--- config.mk ---
export PLATFORM = asap7
export DESIGN_NAME = gpzda_sender
export DESIGN_NICKNAME = d
export VERILOG_FILES = /design/src/rtl/gpzda_sender.sv
export SDC_FILE = /design/constraint.sdc
export NUM_CORES = 1
export LEC_CHECK = 0
export ABC_AREA = 1
export BUFFER_PORTS_ARGS = -buffer_cell BUFx4_ASAP7_75t_R
export CAP_MARGIN = 5
export CORE_ASPECT_RATIO = 0.7
export CORE_MARGIN = 2
export CORE_UTILIZATION = 53
export CORNER = TC
export DETAILED_ROUTE_END_ITERATION = 8
export PLACE_DENSITY = 0.91
export SLEW_MARGIN = 20
export SYNTH_ARGS = -nofsm -noshare
export SYNTH_HDL_FRONTEND = slang
export SYNTH_SLANG_ARGS = --single-unit
--- constraint.sdc ---
# times in ps, capacitances in fF
create_clock -name clock -period 385 [get_ports clock]
set_input_delay 0 -clock clock [delete_from_list [all_inputs] [get_ports clock]]
set_output_delay 0 -clock clock [all_outputs]
set_load 0.5 [all_outputs]
--- src/rtl/gpzda_sender.sv ---
// gpzda_sender
// Serialises one NMEA ZDA sentence ("$GPZDA,hhmmss.cc,dd,mm,yyyy,,*CS"),
// presenting one ASCII byte at a time on a data/load stream with ready
// backpressure. The XOR checksum is built while the bytes go out.
//
// Ports:
//   clock       rising-edge clock
//   reset       synchronous, active-high reset
//   start       request one sentence (only looked at while idle)
//   hour_bcd, minute_bcd, second_bcd, centi_bcd, day_bcd, month_bcd
//               two BCD digits each, high nibble = tens
//   year_bcd    four BCD digits, [15:12] = thousands
//   ready       sink accepts the current byte this cycle
//   data        current ASCII byte (8'h00 when load is low)
//   load        data valid
//   busy        sentence in progress
//   done        one-cycle pulse after the last byte was accepted
//   error       one-cycle pulse when start was refused for a nibble > 9
module gpzda_sender #(
   parameter int B           = 8,
   parameter bit APPEND_CRLF = 1'b0
) (
   input  logic         clock,
   input  logic         reset,
   input  logic         start,
   input  logic [7:0]   hour_bcd,
   input  logic [7:0]   minute_bcd,
   input  logic [7:0]   second_bcd,
   input  logic [7:0]   centi_bcd,
   input  logic [7:0]   day_bcd,
   input  logic [7:0]   month_bcd,
   input  logic [15:0]  year_bcd,
   input  logic         ready,
   output logic [B-1:0] data,
   output logic         load,
   output logic         busy,
   output logic         done,
   output logic         error
);

   typedef enum logic [1:0] {IDLE, SEND, DONE} state_t;

   localparam logic [5:0] LAST_IDX = APPEND_CRLF ? 6'd33 : 6'd31;

   state_t      state;
   state_t      state_next;
   logic [5:0]  idx;
   logic [7:0]  csum;
   logic [63:0] fields;
   logic [63:0] fields_in;
   logic        fields_ok;
   logic        error_q;
   logic [7:0]  byte_cur;

   // Upper-case hex digit for a checksum nibble.
   function automatic logic [7:0] hex_ascii(input logic [3:0] n);
      return (n < 4'd10) ? (8'h30 + {4'h0, n}) : (8'h37 + {4'h0, n});
   endfunction

   // ASCII digit for captured nibble k, counted from the hour tens digit.
   function automatic logic [7:0] nib_ascii(input logic [63:0] f, input int k);
      return 8'h30 + {4'h0, f[63-4*k -: 4]};
   endfunction

   assign fields_in = {hour_bcd, minute_bcd, second_bcd, centi_bcd,
                       day_bcd, month_bcd, year_bcd};

   // A start is only honoured when every one of the 16 nibbles is a decimal digit.
   always_comb begin
      fields_ok = 1'b1;
      for (int k = 0; k < 16; k++) begin
         if (fields_in[4*k +: 4] > 4'd9) fields_ok = 1'b0;
      end
   end

   // Byte map: fixed punctuation, digits from the captured fields, then the
   // checksum. By index 30 the accumulator already holds bytes 1..28.
   always_comb begin
      byte_cur = 8'h00;
      case (idx)
         6'd0:  byte_cur = 8'h24;
         6'd1:  byte_cur = 8'h47;
         6'd2:  byte_cur = 8'h50;
         6'd3:  byte_cur = 8'h5A;
         6'd4:  byte_cur = 8'h44;
         6'd5:  byte_cur = 8'h41;
         6'd6, 6'd16, 6'd19, 6'd22, 6'd27, 6'd28:
                byte_cur = 8'h2C;
         6'd7, 6'd8, 6'd9, 6'd10, 6'd11, 6'd12:
                byte_cur = nib_ascii(fields, int'(idx) - 7);
         6'd13: byte_cur = 8'h2E;
         6'd14, 6'd15:
                byte_cur = nib_ascii(fields, int'(idx) - 8);
         6'd17, 6'd18:
                byte_cur = nib_ascii(fields, int'(idx) - 9);
         6'd20, 6'd21:
                byte_cur = nib_ascii(fields, int'(idx) - 10);
         6'd23, 6'd24, 6'd25, 6'd26:
                byte_cur = nib_ascii(fields, int'(idx) - 11);
         6'd29: byte_cur = 8'h2A;
         6'd30: byte_cur = hex_ascii(csum[7:4]);
         6'd31: byte_cur = hex_ascii(csum[3:0]);
         6'd32: byte_cur = 8'h0D;
         6'd33: byte_cur = 8'h0A;
         default: byte_cur = 8'h00;
      endcase
   end

   // State register plus the datapath registers. Fields are captured only
   // on an accepted start, so anything on the inputs during SEND is ignored.
   // The index and checksum only move on a transfer (load is implied by SEND).
   always_ff @(posedge clock) begin
      if (reset) begin
         state   <= IDLE;
         idx     <= '0;
         csum    <= '0;
         fields  <= '0;
         error_q <= 1'b0;
      end else begin
         state   <= state_next;
         error_q <= (state == IDLE) && start && !fields_ok;
         case (state)
            IDLE: begin
               if (start && fields_ok) begin
                  fields <= fields_in;
                  idx    <= '0;
                  csum   <= '0;
               end
            end
            SEND: begin
               if (ready) begin
                  idx <= idx + 6'd1;
                  if (idx >= 6'd1 && idx <= 6'd28) csum <= csum ^ byte_cur;
               end
            end
            default: begin
               idx  <= '0;
               csum <= '0;
            end
         endcase
      end
   end

   // Next-state and output decode. DONE always lasts exactly one cycle and
   // does not look at start.
   always_comb begin
      state_next = state;
      load       = 1'b0;
      busy       = 1'b0;
      done       = 1'b0;
      data       = '0;
      error      = error_q;
      case (state)
         IDLE: begin
            if (start && fields_ok) state_next = SEND;
         end
         SEND: begin
            load = 1'b1;
            busy = 1'b1;
            data = byte_cur;
            if (ready && idx == LAST_IDX) state_next = DONE;
         end
         DONE: begin
            done       = 1'b1;
            state_next = IDLE;
         end
         default: state_next = IDLE;
      endcase
   end

endmodule
==> qor.csv <==
stage,metric,value,unit
status,run_status,finished with violations,
status,violations,setup timing,
global_routing,grt_pass1_vias,7142,
die,ios,80,
cells_and_area,fin_util,0.7815,
min_path,min_path_cells,4,
global_routing,grt_pass1_wl,3913,um
cells_and_area,finalNetCount,1013,
worst_setup_path,rr_worst_depth,18,
drt,routedWlPerCell,2.741,um
logic_synthesis,synth_seq_cells,80,
logic_synthesis,synthFlopType,DFFHQNx1,
global_routing,grt-ovfl-total,0,
worst_setup_path,crit_type,register to output pin,
drt,first_iter_violations,183,
cells_and_area,antenna_cells,0,
logic_synthesis,synth_top_area_cell,DFFHQNx1,
worst_setup_path,critPathArrivalTime,483,ps
logic_synthesis,synth_xor_area_frac,0.006222,
sta,tns,-702.6,ps
min_path,hold_end,fields[32],
sta,fmax,2069,MHz
global_routing,grt_use_total,0.1174,
placed_design,pre_cts_ws,-10.56,ps
placed_design,dpl.hpwl,1479,um
worst_setup_path,cp_slowest_cell,DFFHQNx2,
worst_setup_path,crit_fanout,5,
global_routing,grt_start_max_net_pins,73,
sta,worst_pin_slew,78.27,ps
power_and_ir_drop,power_density,4787,mW/mm^2
sta,hold_viol,0,
sta,slew_violations,0,
drt,viasPerCell,7.772,
placed_design,routabilityCongestion,0.5913,
placed_design,place_area,88.50,um^2
die,die_area,260.1,um^2
sta,slew_headroom,0.7554,
global_routing,m4_usage,0.05097,
global_routing,grtUsagem3,0.2429,
clock_network,htree_levels,3,
global_routing,grt.busiest_layer,M3,
global_routing,grt.m2_usage,0.2375,
drt,detailedRoute.firstPassIterationCount,4,
worst_setup_path,cp_cell_sequence,NOR2x2 -> NOR2x2 -> NAND2x2 -> BUFx6f -> BUFx3 -> NAND2x2 -> AOI21x1 -> BUFx6f -> NOR2x2 -> AOI211x1 -> OAI21x1 -> OAI21x1 -> INVx1 -> AOI21x1 -> NOR2x1 -> BUFx4f,
sta,period_share,1.255,
power_and_ir_drop,design_power_total,0.5224,mW
logic_synthesis,synth-compound-area-share,0.3550,
logic_synthesis,yosysUniqueCellTypes,35,
sta,min_period,483.3,ps
drt,via_count,7943,
drt,wl_m2,818,um
die,die-width,18.44,um
cells_and_area,layoutNonFillerInstCount,1022,
cells_and_area,layout-drive-gt1-share,0.5263,
logic_synthesis,yosysSeqAreaShare,0.3017,
die,core,139.6,um^2
cells_and_area,final_common_cell,BUFx2,
job,maxCapViolCount,0,
clock_network,cts_buffer_depth,2,
logic_synthesis,synth.avg_cell_area,0.1208,um^2
logic_synthesis,synth-async-reset-ratio,0,
die,initial_core_util,0.5539,
sta,setup_viol,12,
power_and_ir_drop,leakage,131.0,nW
drt,drt_wl_total,2801,um
logic_synthesis,syn_nets,708,
worst_setup_path,end_kind,output pin,
worst_setup_path,cpMostUsedCell,NOR2x2,
worst_setup_path,critPathLaunchType,register,
logic_synthesis,synthSimpleGateAreaFrac,0.2330,
min_path,hold_path.class,input pin to register,
clock_network,clock_latency,67,ps
cells_and_area,syn_to_final_growth,41.10,%
sta,rsz0062_at_grt,true,
worst_setup_path,r2r-start,idx[0],
clock_network,cts_sinks,80,
clock_network,cts_root_buffer,BUFx4,
clock_network,clkTransAtPathRegs,29,ps
worst_setup_path,max_stage_delay,80,ps
logic_synthesis,synth_top_area_share,0.3017,
logic_synthesis,synthCells,640,
cells_and_area,fin_area,109.1,um^2
drt,postRouteAntennaNets,0,
sta,finClkSkew,5.071,ps
worst_setup_path,cp_data_required_time,385,ps
drt,wl_m3,1331,um
cells_and_area,final_cell_mix,"BUFx2, BUFx4, INVx1, DFFHQNx1, BUFx3",
clock_network,cts_tree,built,
worst_setup_path,r2r_slack,-63,ps
drt,wl_m4,472,um
worst_setup_path,worstReg2RegEnd,csum[0],
sta,setup_ws,-98.26,ps
placed_design,dp.cells,802,
power_and_ir_drop,ir_drop,2.277,mV
die,row_count,36,
drt,drc,0,
die,die_h,14.11,um
placed_design,io_buffers,78,
logic_synthesis,synthAdderAreaFrac,0,
logic_synthesis,syn_area,77.33,um^2
logic_synthesis,yosys_warnings,1,
clock_network,numCtsBuffers,9,
logic_synthesis,synth_comb_area_leader,compound AO/OA/AOI/OAI gates,
sta,whs,2.762,ps
min_path,hold_path_startpoint,centi_bcd[0],
logic_synthesis,synth.area.top_cells,"DFFHQNx1, OAI21x1, AOI21x1",
[cells in the mapped netlist (4+ instances only)]
| library cell | instances |
|---|---|
| NOR2x2 | 5 |
| BUFx2 | 24 |
| AO21x1 | 14 |
| NOR2x1 | 44 |
| NOR3x1 | 4 |
| BUFx6f | 4 |
| AND2x2 | 17 |
| NAND2x2 | 4 |
| OA21x2 | 54 |
| INVx1 | 81 |
| AOI21x1 | 57 |
| NAND2x1 | 66 |
| AND4x1 | 6 |
| NAND3x1 | 4 |
| OA211x2 | 41 |
| INVx2 | 6 |
| DFFHQNx1 | 80 |
| AND3x1 | 22 |
| OR3x1 | 8 |
| OAI21x1 | 66 |
| BUFx12f | 4 |
[how the worst max path moves through the flow]
stage | startpoint | end | slack, ps
after floorplan | idx[4] | csum[2] | 0.2
after global placement | idx[2] | csum[2] | -1
after detailed placement | idx[2] | csum[2] | -11
after CTS | idx[3] | data[3] | -71
after global routing | idx[0] | data[2] | -111
final | idx[0] | data[2] | -98
[flip-flops by register name (all words and copies together), names as in the netlist]
name and cells:
fields 64, csum 7, idx 6, state 2, error 1
[report_power, final]
group          switching, mW  internal [mW]  leakage, nW  total [mW]
logic                 0.0287         0.0438          110      0.0727
clock network         0.0967          0.108         3.13       0.204
registers           0.000517          0.245         17.7       0.245
[what timing repair did]
item / 4_1_cts / 5_1_grt
endpoints found under the setup margin: 10 / 12
cloned: 2 / 1
resized for setup: 27 / 11
hold buffers: 150 / 1
setup buffers: 44 / 7
hold endpoints to repair: 69 / 6
pin swaps: 40 / 19
[cell type report]
type,count,area (um^2)
repair buffers,331,30.30
flip-flops and latches,80,23.37
inverters,90,4.272
multi-input cells,432,46.51
clock inverters,3,0.4957
fillers,446,30.50
clock buffers,13,2.027
tie cells,1,0.04374
well taps,72,2.100
[critical path: cells and delay by family (launching register included)]
family,cells,cell delay (ps)
AND/OR/NAND/NOR,6,118
buffers and inverters,5,106
AO/OA/AOI/OAI,5,106
flip-flops,1,80
[routing by layer]
metal	part of all wire	vias up
M4	0.17	181
M2	0.29	4069
M1	-	2757
M7	0	-
M5	0.064	0
M3	0.48	936
M6	0	0
[kinds of logic after synthesis]
group | Yosys count
AOI/OAI and AO/OA | 243
xor gates and xnor gates | 3
buffers and inverters | 127
DFF | 80
other | 1
and+or+nand+nor | 186
(Power assumes the default switching activity.)
